==> src/rtl/dds_cfg_ctrl.sv <==
// dds_cfg_ctrl: start-triggered sequencer that waits for a fresh FFT
// separation result, range-checks both frequency codes and loads the
// dual-channel DDS wave, frequency and phase selects.
// Optional feature macro: PHASE_TRIM_EN enables the channel 2 phase trim
// (phase_up / phase_down) while the regenerated outputs are running.
module dds_cfg_ctrl #(
    parameter int TIMEOUT_CYCLES = 100_000_000,
    parameter int FREQ_MIN       = 4,
    parameter int FREQ_MAX       = 20
) (
    input  logic       clk,
    input  logic       rst,
    input  logic       start,
    input  logic       wave_vaild,
    input  logic [7:0] waveA_freq,
    input  logic       waveA_sin,
    input  logic [7:0] waveB_freq,
    input  logic       waveB_sin,
    input  logic       phase_up,
    input  logic       phase_down,
    output logic       wave_select1,
    output logic       wave_select2,
    output logic [7:0] freq_select1,
    output logic [7:0] freq_select2,
    output logic [5:0] phase_select1,
    output logic [5:0] phase_select2,
    output logic       busy,
    output logic       cfg_done,
    output logic       err
);

    // A timeout of one cycle would give $clog2 = 0; keep at least one bit.
    localparam int CNT_W = (TIMEOUT_CYCLES > 1) ? $clog2(TIMEOUT_CYCLES) : 1;
    localparam logic [CNT_W-1:0] CNT_LAST = CNT_W'(TIMEOUT_CYCLES - 1);

    typedef enum logic [2:0] {
        IDLE,
        WAIT_VALID,
        CHECK,
        RUN,
        ERROR
    } state_t;

    state_t           state;
    logic             armed;
    logic [CNT_W-1:0] tmo_cnt;

    // Separation result captured on the accepted valid, checked in CHECK.
    logic [7:0] a_freq_p1;
    logic [7:0] b_freq_p1;
    logic       a_sin_p1;
    logic       b_sin_p1;

    function automatic logic freq_ok(input logic [7:0] code);
        return (code >= 8'(FREQ_MIN)) && (code <= 8'(FREQ_MAX));
    endfunction

`ifndef PHASE_TRIM_EN
    // Trim inputs have no function in this build.
    logic unused_phase_in;
    assign unused_phase_in = phase_up | phase_down;
`endif

    // Sequencer FSM with all outputs registered; start overrides every state.
    always_ff @(posedge clk or posedge rst) begin
        if (rst) begin
            state         <= IDLE;
            armed         <= 1'b0;
            tmo_cnt       <= '0;
            a_freq_p1     <= '0;
            b_freq_p1     <= '0;
            a_sin_p1      <= 1'b0;
            b_sin_p1      <= 1'b0;
            wave_select1  <= 1'b0;
            wave_select2  <= 1'b0;
            freq_select1  <= '0;
            freq_select2  <= '0;
            phase_select1 <= '0;
            phase_select2 <= '0;
            busy          <= 1'b0;
            cfg_done      <= 1'b0;
            err           <= 1'b0;
        end else begin
            cfg_done <= 1'b0;
            if (start) begin
                // (Re)start: a phase pulse in the same cycle is dropped.
                state   <= WAIT_VALID;
                busy    <= 1'b1;
                err     <= 1'b0;
                armed   <= 1'b0;
                tmo_cnt <= '0;
            end else begin
                case (state)
                    IDLE: begin
                    end
                    WAIT_VALID: begin
                        if (armed && wave_vaild) begin
                            a_freq_p1 <= waveA_freq;
                            a_sin_p1  <= waveA_sin;
                            b_freq_p1 <= waveB_freq;
                            b_sin_p1  <= waveB_sin;
                            tmo_cnt   <= '0;
                            state     <= CHECK;
                        end else if (tmo_cnt == CNT_LAST) begin
                            tmo_cnt <= '0;
                            busy    <= 1'b0;
                            err     <= 1'b1;
                            state   <= ERROR;
                        end else begin
                            tmo_cnt <= tmo_cnt + 1'b1;
                        end
                        // A low sample proves the next high is a fresh result.
                        if (!wave_vaild) begin
                            armed <= 1'b1;
                        end
                    end
                    CHECK: begin
                        busy <= 1'b0;
                        if (freq_ok(a_freq_p1) && freq_ok(b_freq_p1)) begin
                            wave_select1  <= a_sin_p1;
                            wave_select2  <= b_sin_p1;
                            freq_select1  <= a_freq_p1;
                            freq_select2  <= b_freq_p1;
                            phase_select1 <= '0;
                            phase_select2 <= '0;
                            cfg_done      <= 1'b1;
                            state         <= RUN;
                        end else begin
                            err   <= 1'b1;
                            state <= ERROR;
                        end
                    end
                    RUN: begin
`ifdef PHASE_TRIM_EN
                        // 6-bit wrap gives modulo-64 stepping in both directions.
                        if (phase_up && !phase_down) begin
                            phase_select2 <= phase_select2 + 6'd1;
                        end else if (phase_down && !phase_up) begin
                            phase_select2 <= phase_select2 - 6'd1;
                        end
`endif
                    end
                    ERROR: begin
                    end
                    default: begin
                        busy  <= 1'b0;
                        state <= IDLE;
                    end
                endcase
            end
        end
    end

endmodule

==> config.mk <==
export PLATFORM = asap7
export DESIGN_NAME = dds_cfg_ctrl
export DESIGN_NICKNAME = d
export VERILOG_FILES = /design/src/rtl/dds_cfg_ctrl.sv
export SDC_FILE = /design/constraint.sdc
export NUM_CORES = 1
export LEC_CHECK = 0
export BUFFER_PORTS_ARGS = -buffer_cell BUFx2_ASAP7_75t_R
export CAP_MARGIN = 20
export CORE_UTILIZATION = 40
export CORNER = WC
export CTS_CLUSTER_DIAMETER = 10
export CTS_CLUSTER_SIZE = 24
export DETAILED_ROUTE_END_ITERATION = 7
export PLACE_DENSITY = 0.69
export SETUP_SLACK_MARGIN = 30.0
export SLEW_MARGIN = 10
export SYNTH_ARGS = -nofsm -noshare
export SYNTH_HDL_FRONTEND = slang
export SYNTH_SLANG_ARGS = --single-unit
==> constraint.sdc <==
# times in ps, capacitances in fF
create_clock -name clk -period 655 [get_ports clk]
set_input_delay 65.5 -clock clk [delete_from_list [all_inputs] [get_ports clk]]
set_output_delay 65.5 -clock clk [all_outputs]
set_load 2 [all_outputs]
==> asap7_excerpts/config.mk <==
# From asap7/config.mk (excerpt)
# A value set with ?= is a default, which the design's own settings replace.
export DONT_USE_CELLS          = *x1p*_ASAP7* *xp*_ASAP7*
export DONT_USE_CELLS          += SDF* ICG*
export MIN_ROUTING_LAYER       ?= M2
export MIN_CLK_ROUTING_LAYER   ?= M4
export MAX_ROUTING_LAYER       ?= M7
==> asap7_excerpts/tech.lef <==
# From asap7/lef/asap7_tech_1x_201209.lef (excerpt)
LAYER M2
  TYPE ROUTING ;
  DIRECTION HORIZONTAL ;
  WIDTH 0.018 ;
  PITCH 0.045 0.036 ;
END M2
LAYER M3
  TYPE ROUTING ;
  DIRECTION VERTICAL ;
  PITCH 0.036 ;
  WIDTH 0.018 ;
END M3
LAYER M4
  TYPE ROUTING ;
  DIRECTION HORIZONTAL ;
  PITCH 0.048 ;
  WIDTH 0.024 ;
END M4
LAYER M5
  TYPE ROUTING ;
  DIRECTION VERTICAL ;
  PITCH 0.048 ;
  WIDTH 0.024 ;
END M5
LAYER M6
  TYPE ROUTING ;
  DIRECTION HORIZONTAL ;
  PITCH 0.064 ;
  WIDTH 0.032 ;
END M6
LAYER M7
  TYPE ROUTING ;
  DIRECTION VERTICAL ;
  PITCH 0.064 ;
  WIDTH 0.032 ;
  TYPE ROUTING ;
  DIRECTION VERTICAL ;
END M7
# From asap7/lef/asap7sc7p5t_28_R_1x_220121a.lef (excerpt)
SITE asap7sc7p5t
  CLASS CORE ;
  SIZE 0.054 BY 0.270 ;
END asap7sc7p5t
==> asap7_excerpts/setRC.tcl <==
# From asap7/setRC.tcl (excerpt)
# kohm/um and fF/um, for estimates until the routed wires are extracted.
set_layer_rc -layer M2 -resistance 4.62311E-02 -capacitance 1.84542E-01
set_layer_rc -layer M3 -resistance 3.63251E-02 -capacitance 1.53955E-01
set_layer_rc -layer M4 -resistance 2.03083E-02 -capacitance 1.89434E-01
set_layer_rc -layer M5 -resistance 1.93005E-02 -capacitance 1.71593E-01
set_layer_rc -layer M6 -resistance 1.18619E-02 -capacitance 1.76146E-01
set_layer_rc -layer M7 -resistance 1.25311E-02 -capacitance 1.47030E-01
set_wire_rc -signal -resistance 3.23151E-02 -capacitance 1.73323E-01
set_wire_rc -clock -resistance 5.13971E-02 -capacitance 1.44549E-01
==> asap7_excerpts/cells.lib <==
/* Excerpt of the cell library that the flow read, with its values unchanged. It holds, for a
   selection of cell families, the type with the most total area after synthesis (run 1). Some cells
   of the worst setup path after synthesis (run 1) are included. Delay tables are given for some
   arcs of that path, cut to the rows and columns near its slews and loads. Further tables are
   examples, with their first few index points only. Units and nominal conditions, the same in each
   file, are given once. Other cells, attributes and tables are omitted. */
/* asap7/lib/NLDM/asap7sc7p5t_INVBUF_RVT_SS_nldm_220122.lib.gz */
library (asap7sc7p5t_INVBUF_RVT_SS_nldm_211120) {
  delay_model : table_lookup;
  capacitive_load_unit (1,ff);
  leakage_power_unit : "1pW";
  time_unit : "1ps";
  voltage_unit : "1V";
  nom_temperature : 100;
  nom_voltage : 0.63;
  operating_conditions (PVT_0P63V_100C) {
    process : 1;
    temperature : 100;
    voltage : 0.63;
  }
  lu_table_template (delay_template_7x7_x1) {
    variable_1 : input_net_transition;
    variable_2 : total_output_net_capacitance;
  }
  cell (BUFx6f_ASAP7_75t_R) {
    area : 0.1458;
    pin (Y) {
      direction : output;
      function : "A";
      max_capacitance : 184.32;
      timing () {
        related_pin : "A";
        timing_sense : positive_unate;
        timing_type : combinational;
        cell_rise (delay_template_7x7_x1) {
          index_1 ("10, 20, 40, 80");
          index_2 ("2.88, 5.76");
          values ( \
            "22.4354, 26.2877", \
            "26.0903, 29.8465", \
            "32.6793, 36.4116", \
            "41.9632, 45.89" \
          );
        }
      }
    }
    pin (A) {
      direction : input;
      capacitance : 1.11924;
      rise_capacitance : 1.11924;
      fall_capacitance : 1.11802;
    }
  }
}
/* asap7/lib/NLDM/asap7sc7p5t_OA_RVT_SS_nldm_211120.lib.gz */
library (asap7sc7p5t_OA_RVT_SS_nldm_211120) {
  lu_table_template (delay_template_7x7_x1) {
    variable_1 : input_net_transition;
    variable_2 : total_output_net_capacitance;
  }
  cell (OA21x2_ASAP7_75t_R) {
    area : 0.10206;
    leakage_power () {
      value : 2495.68;
    }
    pin (Y) {
      direction : output;
      function : "(A1 * B) + (A2 * B)";
      max_capacitance : 92.16;
    }
    pin (A1) {
      direction : input;
      capacitance : 0.513005;
      rise_capacitance : 0.508331;
      fall_capacitance : 0.513005;
    }
    pin (A2) {
      direction : input;
      capacitance : 0.542924;
      rise_capacitance : 0.542924;
      fall_capacitance : 0.542145;
    }
    pin (B) {
      direction : input;
      capacitance : 0.531608;
      rise_capacitance : 0.531608;
      fall_capacitance : 0.525547;
    }
  }
  cell (OAI21x1_ASAP7_75t_R) {
    area : 0.11664;
    pin (Y) {
      direction : output;
      function : "(!A1 * !A2) + (!B)";
      max_capacitance : 46.08;
      timing () {
        related_pin : "A2";
        timing_sense : negative_unate;
        timing_type : combinational;
        cell_rise (delay_template_7x7_x1) {
          index_1 ("20, 40");
          index_2 ("0.72, 1.44");
          values ( \
            "18.913, 23.5581", \
            "23.016, 28.2691" \
          );
        }
      }
    }
    pin (A1) {
      direction : input;
      capacitance : 1.02824;
      rise_capacitance : 1.02824;
      fall_capacitance : 1.01848;
    }
    pin (A2) {
      direction : input;
      capacitance : 0.874367;
      rise_capacitance : 0.874367;
      fall_capacitance : 0.872499;
    }
    pin (B) {
      direction : input;
      capacitance : 1.16756;
      rise_capacitance : 1.16664;
      fall_capacitance : 1.16756;
    }
  }
}
/* asap7/lib/NLDM/asap7sc7p5t_SEQ_RVT_SS_nldm_220123.lib */
library (asap7sc7p5t_SEQ_RVT_SS_nldm_220123) {
  lu_table_template (delay_template_7x7) {
    variable_1 : input_net_transition;
    variable_2 : total_output_net_capacitance;
  }
  power_lut_template (passive_power_template_7x1) {
    variable_1 : input_transition_time;
  }
  cell (DFFASRHQNx1_ASAP7_75t_R) {
    area : 0.37908;
    leakage_power () {
      value : 4004.39;
    }
    pin (QN) {
      direction : output;
      function : "IQN";
      max_capacitance : 46.08;
      timing () {
        related_pin : "CLK";
        timing_sense : non_unate;
        timing_type : rising_edge;
        cell_fall (delay_template_7x7) {
          index_1 ("5, 10, 20");
          index_2 ("2.88, 5.76, 11.52");
          values ( \
            "103.894, 124.444, 157.11", \
            "105.75, 126.286, 158.988", \
            "109.433, 129.978, 162.66" \
          );
        }
      }
    }
    pin (CLK) {
      direction : input;
      capacitance : 0.433982;
      rise_capacitance : 0.433982;
      fall_capacitance : 0.433396;
      internal_power () {
        when : "(!D * !RESETN * !SETN * !QN)";
        rise_power (passive_power_template_7x1) {
          index_1 ("5, 10");
          values ( \
            "0.212268, 0.210696" \
          );
        }
      }
    }
    pin (D) {
      direction : input;
      capacitance : 0.527811;
      rise_capacitance : 0.527811;
      fall_capacitance : 0.521693;
    }
    pin (RESETN) {
      direction : input;
      capacitance : 0.704025;
      rise_capacitance : 0.704025;
      fall_capacitance : 0.701066;
    }
    pin (SETN) {
      direction : input;
      capacitance : 1.02641;
      rise_capacitance : 1.02641;
      fall_capacitance : 1.0259;
    }
    ff (IQN,IQNN) {
      clear : "!SETN";
      clocked_on : "CLK";
      next_state : "!D";
      preset : "!RESETN";
    }
  }
}
/* asap7/lib/NLDM/asap7sc7p5t_SIMPLE_RVT_SS_nldm_211120.lib.gz */
library (asap7sc7p5t_SIMPLE_RVT_SS_nldm_211120) {
  lu_table_template (delay_template_7x7_x1) {
    variable_1 : input_net_transition;
    variable_2 : total_output_net_capacitance;
  }
  cell (NAND2x1_ASAP7_75t_R) {
    area : 0.08748;
    leakage_power () {
      value : 1019.9;
    }
    pin (Y) {
      direction : output;
      function : "(!A) + (!B)";
      max_capacitance : 46.08;
    }
    pin (A) {
      direction : input;
      capacitance : 0.924899;
      rise_capacitance : 0.924899;
      fall_capacitance : 0.89242;
    }
    pin (B) {
      direction : input;
      capacitance : 0.924444;
      rise_capacitance : 0.924352;
      fall_capacitance : 0.924444;
    }
  }
  cell (OR4x1_ASAP7_75t_R) {
    area : 0.10206;
    pin (Y) {
      direction : output;
      function : "(A) + (B) + (C) + (D)";
      max_capacitance : 46.08;
      timing () {
        related_pin : "A";
        timing_sense : positive_unate;
        timing_type : combinational;
        cell_fall (delay_template_7x7_x1) {
          index_1 ("40, 80");
          index_2 ("1.44, 2.88, 5.76");
          values ( \
            "63.5329, 73.6193, 90.342", \
            "73.7112, 83.9587, 100.724" \
          );
        }
      }
    }
    pin (A) {
      direction : input;
      capacitance : 0.553988;
      rise_capacitance : 0.553988;
      fall_capacitance : 0.55117;
    }
    pin (B) {
      direction : input;
      capacitance : 0.50988;
      rise_capacitance : 0.503481;
      fall_capacitance : 0.50988;
    }
    pin (C) {
      direction : input;
      capacitance : 0.505853;
      rise_capacitance : 0.497947;
      fall_capacitance : 0.505853;
    }
    pin (D) {
      direction : input;
      capacitance : 0.524946;
      rise_capacitance : 0.515291;
      fall_capacitance : 0.524946;
    }
  }
}
==> Yosys cells after proc, flatten, opt, wreduce, memory -nomap -nowiden <==
Index checks and enable logic that the tools add are counted.
Widths: inputs -> output; s select.
{ "word_totals": {"output_inout_bits": 33, "register_bits": 70, "input_bits": 24} }
{ "classes": {"order_cmp": 4, "add_sub_neg": 1, "mux": 24, "eq_ne": 11, "n_reduce_logical": 14, "bitwise": 1} }
{ "ops": {"columns": ["operator", "count"], "rows": [
  ["$mux 27", 4],
  ["$add 27x1->27 const B", 1],
  ["$eq 27x27->1 const B", 1],
  ["$ge 8x3->1 const B", 2],
  ["$le 8x5->1 const B", 2],
  ["$mux 1", 13],
  ["$mux 3", 4],
  ["$ne 3x3->1 const B", 3],
  ["$pmux 3 s3", 1],
  ["$reduce_and 3->1", 3],
  ["$eq 3x2->1 const B", 2],
  ["$logic_and 1x1->1", 4],
  ["$ne 4x4->1 const B", 1],
  ["$pmux 1 s2", 2],
  ["$reduce_and 2->1", 2],
  ["$reduce_and 4->1", 1],
  ["$eq 3x1->1 const B", 1],
  ["$eq 3x3->1 const B", 1],
  ["$logic_not 3->1", 1],
  ["$reduce_bool 3->1", 1],
  ["$reduce_or 3->1", 1],
  ["$ne 2x1->1 const B", 1],
  ["$ne 2x2->1 const B", 1],
  ["$reduce_bool 2->1", 1],
  ["$not 1->1", 1]
]} }

==> Logic depth before layout (Yosys ltp) <==
Gate-level depths: netlist (run 1).
{ "logic_depth": {"depth_word": 6, "mapped_depth": 9, "mapped_depth_nobuf": 6} }

==> Least setup slack after synthesis (run 1) <==
No wires, ideal clock.
{ "synth_timing": {"path_kind": "register -> register", "from": "reg tmo_cnt[0]", "to": "reg tmo_cnt[24]", "setup_ps": 32.5, "t_arrival_ps": 489.6, "t_required_ps": 622.5, "synth_period_minus_slack_ps": 522.0, "slack_ps": 133.0, "n_path_buf": 2, "stages_incl_launch_ff": 9, "cell_sequence": "DFFASRHQNx1 OR4x1 OR4x1 OR3x1 BUFx6f OR3x1 OAI21x1 OA211x2 BUFx6f"} }
{ "synth_between": {"elab_chain_cells": 5, "elab_cells_between_ends": 6, "cone_classes": "add/sub (1); eq/ne (1); mux (4)"} }
{ "synth_rtl": {"columns": ["element", "line", "rtl"], "rows": [
  ["from (decl)", "46", "logic [CNT_W-1:0] tmo_cnt;"],
  ["from (signal assigned)", "110", "tmo_cnt <= tmo_cnt + 1'b1;"],
  ["$add 27x1->27 / $eq 27x27->1 (equally long branches)", "110, 104", null],
  ["$mux 27 (*)", "104", "end else if (tmo_cnt == CNT_LAST) begin"],
  ["$mux 27 (*)", "97", "if (armed && wave_vaild) begin"],
  ["$mux 27 (*)", "93", "case (state)"],
  ["$mux 27 (*)", "85", "if (start) begin"]
]} }
Mark *: on every way between the ends. The rest lies on a longest branch, timed or not. The select of a mux whose other input is x is not followed.
A chain may end at the register's enable or synchronous reset.

==> Worst setup path after layout (run 1) <==
{ "layout_timing": {"from": "reg tmo_cnt[0]", "to": "reg tmo_cnt[20]"} }
The elaborated chain is that of the path after synthesis.

==> Cells and area after synthesis (run 1), for the excerpt's cell types <==
{ "synth_cells_by_type": {"columns": ["cell", "count", "total_area_um2"], "rows": [
  ["DFFASRHQNx1", 70, 26.536],
  ["NAND2x1", 40, 3.499],
  ["OA21x2", 34, 3.470],
  ["OAI21x1", 12, 1.400],
  ["OR4x1", 11, 1.123],
  ["BUFx6f", 2, 0.292],
  ["types not in the excerpt (25)", 157, 13.239],
  ["total", 326, 49.557]
]} }

==> Worst setup path after synthesis (run 1), arc by arc <==
No wires, ideal clock.
{ "synth_path_start": {"path_kind": "register -> register", "launch_clk_at_ps": 0.0} }
{ "synth_arcs": {"columns": ["cell", "pins", "edges", "input_slew_ps", "output_load_fF", "cell_delay_ps"], "rows": [
  ["DFFASRHQNx1", "CLK->QN", "rise->fall", 0.0, 2.97, 102.6],
  ["OR4x1", "A->Y", "fall->fall", 60.9, 2.90, 79.1],
  ["OR4x1", "D->Y", "fall->fall", 44.9, 2.89, 80.0],
  ["OR3x1", "B->Y", "fall->fall", 44.8, 1.12, 53.9],
  ["BUFx6f", "A->Y", "fall->fall", 23.1, 4.76, 32.1],
  ["OR3x1", "B->Y", "fall->fall", 15.5, 2.27, 55.4],
  ["OAI21x1", "A2->Y", "fall->rise", 34.5, 0.36, 19.4],
  ["OA211x2", "B->Y", "rise->rise", 28.4, 1.12, 43.6],
  ["BUFx6f", "A->Y", "rise->rise", 20.9, 0.53, 23.3]
]} }
{ "synth_capture": {"t_arrival_ps": 489.6, "t_required_ps": 622.5, "slack_ps": 133.0} }

==> results of run 1 <==
## where the power goes
group          internal (mW)  leakage [nW]  switching, mW
combinational         0.0377           395         0.0319
clock                 0.0355          30.1         0.0331
sequential             0.100           157         0.0176
total                  0.173           582         0.0825
## logic make-up after synthesis
logic type | after synthesis | synth area share
other | 2 | 0.00177
DFF | 70 | 0.535
and+or+nand+nor | 118 | 0.215
buffers and inverters | 61 | 0.0724
xor gates and xnor gates | 10 | 0.0324
AOI/OAI and AO/OA | 65 | 0.143
## routing by layer
metal	vias up	wire [um]	share of wire	track usage
M1	1229	-	-	-
M2	1829	306	0.38	0.129
M3	153	399	0.49	0.113
M4	39	70	0.087	0.0244
M5	0	31	0.038	0.0233
M6	0	0	0	0
M7	-	0	0	0
## layout make-up
cell class	instances	area, um2
Inverter	35	1.56
Clock inverter	2	0.160
Tap cell	80	2.33
Multi-Input combinational cell	193	19.3
Tie cell	82	3.59
Fill cell	616	60.0
Clock buffer	13	1.57
Timing Repair Buffer	60	4.48
Sequential cell	70	26.5
## worst paths after layout
check,startpoint,endpoint,slack [ps],cells after the start
setup / recovery,tmo_cnt[0],tmo_cnt[20],101,6
hold / removal,waveA_freq[6],a_freq_p1[6],6,2
setup reg to reg,tmo_cnt[0],tmo_cnt[20],101,6
hold reg to reg,err,err,85,1
max in group asynchronous,rst,state[0],483,3
min in group asynchronous,rst,freq_select1[7],14,2
## cell usage after synthesis, types with 2 or more instances
library cell   n  area [um2]
DFFASRHQNx1   70        26.5
NAND2x1       40        3.50
INVx1         35        1.53
OA21x2        34        3.47
BUFx2         23        1.68
OR3x1         17        1.49
AND3x1        16        1.40
AND2x2        13        1.14
OAI21x1       12        1.40
OR4x1         11        1.12
AO21x1         9       0.787
XOR2x2         9        1.44
NOR2x1         8       0.700
OR2x2          7       0.612
AND4x1         3       0.306
OA211x2        3       0.350
BUFx6f         2       0.292
## cell usage in the layout (no fill, tap or decap), drive strengths merged
master	synthesis	final
AND2	13	13
AND3	16	16
AND4	3	3
AND5	1	1
AO21	9	9
AO22	1	1
AO33	1	1
AOI21	1	1
AOI211	1	1
BUF	26	73
DFFASRHQN	70	70
INV	35	37
NAND2	40	40
NAND3	1	1
NOR2	8	8
OA21	34	34
OA211	3	3
OA22	1	1
OA31	1	1
OAI21	12	12
OAI22	1	1
OR2	7	7
OR3	17	17
OR4	11	11
OR5	1	1
TIEHI	1	70
TIELO	1	12
XNOR2	1	1
XOR2	9	9
## registers in the layout, summed over array words and instances, names as in the netlist
name,count
wave_select2,1
a_freq_p1,8
b_sin_p1,1
tmo_cnt,27
armed,1
state,3
busy,1
cfg_done,1
wave_select1,1
freq_select2,8
freq_select1,8
err,1
a_sin_p1,1
b_freq_p1,8
## per-stage QoR
step | power, mW | hold slack (ps) | setup slack, ps
after floorplan | 0.181 | 79.6 | 133
after global placement | 0.188 | 84.7 | 112
after detailed placement | 0.189 | 85.8 | 107
after CTS | 0.257 | 1.57 | 104
after global routing | 0.266 | 0.138 | 90.2
final | 0.257 | 6.30 | 101
## worst max-delay path, cell delays in order (launching register included)
cell	delay [ps]
DFFASRHQNx1	117
OR4x1	83
OR4x1	87
OR3x1	85
OR3x1	69
XOR2x2	56
AND2x2	28
## timing repair
item,in CTS,in global routing
endpoints found under the hold margin,1,13
gates resized for setup,0,0
hold buffers,1,13
==> results.py, run 1 <==
metrics = {
    "status": {
        "status": "finished clean",
    },
    "timing": {
        "period_needed_ps": 554,
        "drv_slew": 0,
        "grt_setup_unrepaired": "no",
        "worst_slew_pin_slew_ps": 201,
        "period_share": 0.846,
        "max-slew-margin-rel": 0.373,
        "setup-violations-final": 0,
        "tns_ps": 0,
        "fin_skew_ps": 6.52,
        "max_freq_ghz": 1.80,
        "hold_violations": 0,
    },
    "routing": {
        "first_iter_violations": 107,
        "routed-via-count": 3250,
        "finalWirelength_um": 808,
        "wl_per_cell_um": 1.51,
        "post-route-drc-count": 0,
        "vias_per_cell": 6.07,
        "drt_first_pass_iters": 3,
        "ant_nets": 0,
    },
    "global_route": {
        "grt_pass1_wl_mm": 1.37,
        "grt_overflow": 0,
        "grt_pass1_vias": 3070,
        "grt_max_degree": 44,
        "grtUsageTotal": 0.0588,
    },
    "yosys": {
        "yosysWarnings": 1,
        "ys_types": 31,
        "async_flop_share": 1.00,
        "synth-main-ff-cell": "DFFASRHQNx1",
        "syn_inst": 326,
        "yosysSeqAreaShare": 0.535,
        "netlist_area_um2": 49.6,
        "syn_area_per_cell_um2": 0.152,
        "ys_ff_latch": 70,
    },
    "cells_and_area": {
        "insertedDiodeCount": 0,
        "final_util": 0.498,
        "design_area_um2": 59.6,
        "final_cell_count_no_fill": 535,
        "syn2layout_area_growth_pct": 20.2,
        "drive_above_1_share": 0.321,
        "layout.nets": 475,
    },
    "critical_path": {
        "endpoint_kind": "register",
        "worstPathArrival_ps": 616,
        "crit_type": "register to register",
        "cp-start-kind": "register",
        "cp_data_required_time_ps": 717,
        "critPathMaxFanout": 8,
    },
    "clocking": {
        "cts-root-buf": "BUFx4",
        "clkSinkCount": 70,
        "ctsHtreeMaxLevel": 3,
        "cts_tree": "built",
        "clock_path_buffers": 2,
        "insertion_delay_ps": 91,
        "cts_setup_buffers": 0,
        "numCtsBuffers": 9,
        "cts.clk_slew.worst_paths_ps": 32,
    },
    "place": {
        "placed_cell_area_um2": 56.8,
        "port-buffer-count": 42,
        "dp.final_hpwl_um": 593,
        "routabilityCongestion": 0.524,
        "place_inst": 506,
    },
    "floorplan": {
        "die_h_um": 13.1,
        "num_io_pins": 57,
        "die_area_um2": 172,
        "die_x_um": 13.1,
        "core_um2": 120,
        "rows": 40,
        "start_util": 0.415,
    },
    "pwr": {
        "ir_drop_mv": 1.60,
        "powerDensity_mw_per_mm2": 4310,
        "p_leak_nw": 582,
    },
    "job": {
        "drv_cap": 0,
    },
    "min_path": {
        "min-delay-path-class": "input port to register",
    },
}
No activity file was read; power rests on OpenSTA's default activity.
==> inputs of run 2 (changes only) <==
==> constraint.sdc (replaced) <==
# times in ps, capacitances in fF
create_clock -name clk -period 575 [get_ports clk]
set_input_delay 57.5 -clock clk [delete_from_list [all_inputs] [get_ports clk]]
set_output_delay 57.5 -clock clk [all_outputs]
set_load 2 [all_outputs]
==> results.py, run 2 (synthesis gave the netlist of run 1 again) <==
metrics = {
    "cells_and_area": {
        "seq_area_um2": 26.5,
        "drive_above_1_share": 0.343,
        "final_common_cell": "BUFx2",
        "syn2layout_area_growth_pct": 22.3,
        "filler_cell_count": 636,
        "layout.nets": 489,
        "insertedDiodeCount": 0,
        "final_cell_count_no_fill": 550,
        "regMostFlops": "tmo_cnt",
        "design_area_um2": 60.6,
        "multiInputGateArea_um2": 19.3,
        "largest_reg_flops": 27,
        "most-common-layout-cells": "72 x BUFx2, 70 x DFFASRHQNx1, 70 x TIEHIx1",
    },
    "critical_path": {
        "slowest_stage": "DFFASRHQNx1",
        "crit_type": "register to register",
        "max_stage_delay_ps": 112,
        "ff2ff_setup_slack_ps": 44,
        "cp_data_required_time_ps": 636,
        "cp-start-kind": "register",
        "endpoint_kind": "register",
        "critPathMaxFanout": 8,
        "worstPathArrival_ps": 592,
        "path_cells": "OR4x1 > OR4x1 > OR3x1 > OR3x1 > XOR2x2 > AND2x2",
    },
    "status": {
        "status": "finished clean",
    },
    "timing": {
        "grt_setup_unrepaired": "no",
        "drv_slew": 0,
        "period_share": 0.924,
        "period_needed_ps": 531,
        "setup-violations-final": 0,
        "tns_ps": 0,
        "max-slew-margin-rel": 0.240,
        "max_freq_ghz": 1.88,
        "hold_violations": 0,
        "worst_slew_pin_slew_ps": 243,
        "fin_skew_ps": 6.15,
    },
    "routing": {
        "drt_first_pass_iters": 2,
        "routed-via-count": 3303,
        "wl_per_cell_um": 1.52,
        "vias_per_cell": 6.01,
        "finalWirelength_um": 837,
        "first_iter_violations": 120,
        "post-route-drc-count": 0,
        "ant_nets": 0,
    },
    "pwr": {
        "p_sw_mw": 0.0952,
        "p_leak_nw": 599,
        "switching_share": 0.322,
        "p_clk_frac": 0.268,
        "powerDensity_mw_per_mm2": 4870,
        "seq_power_share": 0.454,
        "power_frac_comb": 0.278,
        "intPower_mw": 0.200,
        "ir_drop_mv": 1.94,
    },
    "global_route": {
        "grt_overflow": 0,
        "grt_pass1_wl_mm": 1.41,
        "grt_pass1_vias": 3066,
        "grtUsageTotal": 0.0614,
        "grt_max_degree": 54,
    },
    "floorplan": {
        "die_area_um2": 172,
        "die_h_um": 13.1,
        "num_io_pins": 57,
        "rows": 40,
        "die_x_um": 13.1,
        "core_um2": 120,
        "start_util": 0.415,
    },
    "clocking": {
        "cts.clk_slew.worst_paths_ps": 33,
        "clkSinkCount": 70,
        "clock_path_buffers": 2,
        "cts_tree": "built",
        "ctsHtreeMaxLevel": 3,
        "cts-root-buf": "BUFx4",
        "numCtsBuffers": 9,
        "insertion_delay_ps": 90,
    },
    "min_path": {
        "min-delay-path-class": "input port to register",
    },
    "job": {
        "drv_cap": 0,
    },
    "place": {
        "place_inst": 513,
        "port-buffer-count": 42,
        "placed_cell_area_um2": 57.3,
        "routabilityCongestion": 0.535,
        "dp.final_hpwl_um": 605,
    },
}
-- run 2: cell count changes in the layout (fill, tap and decap cells not counted), sizes merged --
cell / before / now
BUF: 73 / 88
-- run 2: path summary, 6_finish.rpt --
check | to | cells after the start | startpoint
worst max-delay path | tmo_cnt[23] | 6 | tmo_cnt[2]
worst min-delay path | armed | 3 | wave_vaild
worst max register to register | tmo_cnt[23] | 6 | tmo_cnt[2]
worst min register to register | err | 1 | err
max in group asynchronous | freq_select1[2] | 3 | rst
min in group asynchronous | freq_select2[5] | 2 | rst
-- run 2: final cells by class --
cell class,instances,share of cell area
tie cells,82,0.0592
well taps,80,0.0385
flip-flops and latches,70,0.438
repair buffers,74,0.0904
clock buffers,14,0.0267
multi-input cells,193,0.319
clock inverters,2,0.00265
inverters,35,0.0257
-- run 2: power by group through the flow --
| stage | clock [mW] | combinational (mW) | sequential [mW] |
|---|---|---|---|
| floorplan | 0 | 0.0715 | 0.134 |
| detailed placement | 0 | 0.0805 | 0.137 |
| global placement | 0 | 0.0799 | 0.136 |
| CTS | 0.0800 | 0.0827 | 0.134 |
| finish | 0.0792 | 0.0822 | 0.134 |
| global route | 0.0842 | 0.0876 | 0.136 |
-- run 2: per-layer routing --
metal / wire, um / global-route usage / part of all wire
M2: 324 / 0.136 / 0.39
M3: 411 / 0.115 / 0.49
M4: 63 / 0.0253 / 0.075
M5: 37 / 0.0273 / 0.044
M6: 0 / 0 / 0
M7: 0 / 0 / 0
-- run 2: timing repair --
item	CTS	global route
endpoints found under the setup margin	0	1
setup buffers	0	2
gates resized for setup	0	0
endpoints found under the hold margin	19	0
hold buffers	19	0
-- run 2: through the flow --
step	setup slack, ps	power (mW)	utilization	hold slack, ps
6_report	44.0	0.295	0.507	5.40
5_1_grt	30.9	0.307	0.507	3.06
4_1_cts	44.9	0.297	0.506	3.64
3_5_place_dp	48.8	0.217	0.479	83.3
3_3_place_gp	57.4	0.216	0.479	84.3
2_1_floorplan	53.0	0.206	-	72.3
-- run 2: worst max-delay path, delay by kind of cell, from the launching register on --
kind	cells	cell delay [ps]
xor+xnor	1	56
flops	1	112
simple gates	5	332
==> inputs of run 3 (changes only) <==
--- a/config.mk
+++ b/config.mk
@@ -7,12 +7,12 @@
 export LEC_CHECK = 0
 export BUFFER_PORTS_ARGS = -buffer_cell BUFx2_ASAP7_75t_R
 export CAP_MARGIN = 20
-export CORE_UTILIZATION = 40
+export CORE_UTILIZATION = 55
 export CORNER = WC
 export CTS_CLUSTER_DIAMETER = 10
 export CTS_CLUSTER_SIZE = 24
 export DETAILED_ROUTE_END_ITERATION = 7
-export PLACE_DENSITY = 0.69
+export PLACE_DENSITY = 0.87
 export SETUP_SLACK_MARGIN = 30.0
 export SLEW_MARGIN = 10
 export SYNTH_ARGS = -nofsm -noshare
==> results.py, run 3 (synthesis gave the netlist of run 1 again) <==
metrics = {
    "status": {
        "status": "finished clean",
    },
    "critical_path": {
        "slowest_stage": "DFFASRHQNx1",
        "crit_type": "register to register",
        "max_stage_delay_ps": 118,
        "worstPathArrival_ps": 600,
        "path_cells": "OR5x1 > OR4x1 > OR3x2 > OR3x1 > XOR2x2 > AND2x2",
        "cp_data_required_time_ps": 643,
        "endpoint_kind": "register",
        "critPathMaxFanout": 8,
        "crit_buf_inv": 0,
        "crit_family": "simple AND/OR/NAND/NOR gates",
        "cp-start-kind": "register",
    },
    "timing": {
        "hold_violations": 0,
        "tns_ps": 0,
        "period_share": 0.925,
        "setup-violations-final": 0,
        "fin_skew_ps": 10.3,
        "max-slew-margin-rel": 0.261,
        "period_needed_ps": 532,
        "holdWs_ps": 5.93,
        "max_freq_ghz": 1.88,
        "worst_slew_pin_slew_ps": 237,
        "grt_setup_unrepaired": "no",
        "drv_slew": 0,
    },
    "routing": {
        "wl_per_cell_um": 1.50,
        "drt_first_pass_iters": 3,
        "first_iter_violations": 76,
        "ant_nets": 0,
        "post-route-drc-count": 0,
        "routed-via-count": 3253,
        "vias_per_cell": 5.99,
        "finalWirelength_um": 815,
    },
    "pwr": {
        "intPower_mw": 0.183,
        "p_clk_frac": 0.229,
        "power_frac_comb": 0.301,
        "powerDensity_mw_per_mm2": 4700,
        "p_sw_mw": 0.100,
        "seq_power_share": 0.469,
        "switching_share": 0.354,
        "p_leak_nw": 597,
        "ir_drop_mv": 1.96,
    },
    "floorplan": {
        "core_um2": 86.8,
        "rows": 34,
        "start_util": 0.571,
        "die_area_um2": 132,
        "die_x_um": 11.5,
        "die_h_um": 11.5,
        "num_io_pins": 57,
    },
    "place": {
        "port-buffer-count": 42,
        "dp.final_hpwl_um": 578,
        "routabilityCongestion": 0.554,
        "placed_cell_area_um2": 56.8,
        "place_inst": 498,
    },
    "cells_and_area": {
        "largest_reg_flops": 27,
        "final_cell_count_no_fill": 543,
        "syn2layout_area_growth_pct": 21.7,
        "final_util": 0.695,
        "layout.nets": 494,
        "regMostFlops": "tmo_cnt",
        "most-common-layout-cells": "85 x BUFx2, 70 x DFFASRHQNx1, 70 x TIEHIx1",
        "insertedDiodeCount": 0,
        "drive_above_1_share": 0.352,
        "final_common_cell": "BUFx2",
        "design_area_um2": 60.3,
    },
    "clocking": {
        "ctsHtreeMaxLevel": 3,
        "clock_path_buffers": 2,
        "cts-root-buf": "BUFx2",
        "cts_tree": "built",
        "clkSinkCount": 70,
        "numCtsBuffers": 9,
        "insertion_delay_ps": 98,
        "cts.clk_slew.worst_paths_ps": 58,
    },
    "global_route": {
        "grtUsageTotal": 0.0781,
        "grt_pass1_vias": 3122,
        "grt_overflow": 0,
        "grt_pass1_wl_mm": 1.38,
        "grt_max_degree": 54,
    },
    "min_path": {
        "min-delay-path-class": "input port to asynchronous set/reset pin",
    },
    "job": {
        "drv_cap": 0,
    },
}
==> run 3: path summary, 6_finish.rpt <==
path / slack, ps / depth (start not counted) / from / end
worst min register to register: 82 / 1 / err / err
worst max register to register: 43 / 6 / tmo_cnt[10] / tmo_cnt[23]
worst max-delay path: 43 / 6 / tmo_cnt[10] / tmo_cnt[23]
max in group asynchronous: 404 / 3 / rst / a_freq_p1[7]
worst min-delay path: 6 / 2 / rst / freq_select2[6]
min in group clk: 9 / 3 / waveA_freq[3] / a_freq_p1[3]
==> run 3: cell type report <==
class,instances,area (um2)
Tie cell,82,3.59
Sequential cell,70,26.5
Timing Repair Buffer,79,5.86
Clock buffer,10,0.860
Fill cell,446,26.5
Tap cell,68,1.98
Multi-Input combinational cell,193,19.4
Inverter,35,1.56
Clock inverter,6,0.539
==> run 3: metrics by stage <==
stage | setup slack, ps | power, mW
finish | 43.0 | 0.284
global route | 33.9 | 0.294
CTS | 38.8 | 0.281
detailed placement | 53.1 | 0.216
global placement | 56.2 | 0.214
floorplan | 53.0 | 0.206
==> run 3: layer usage <==
layer	share of wire	global-route usage	vias up	routed length, um
M6	0	0	0	0
M3	0.52	0.160	177	420
M1	-	-	1268	-
M5	0.044	0.0333	0	36
M4	0.076	0.0198	48	62
M2	0.36	0.171	1760	295
M7	0	0	-	0
==> run 3: power by group through the flow <==
stage,clock [mW],combinational (mW),sequential (mW)
after CTS,0.0655,0.0825,0.133
after global routing,0.0690,0.0905,0.135
after detailed placement,0,0.0802,0.136
after floorplan,0,0.0715,0.134
final,0.0650,0.0855,0.133
after global placement,0,0.0786,0.136
==> run 3: what timing repair did <==
action,in CTS,in global routing
endpoints found under the setup margin,0,1
setup buffers,0,8
hold buffers,21,0
endpoints found under the hold margin,20,0
resized for setup,0,1
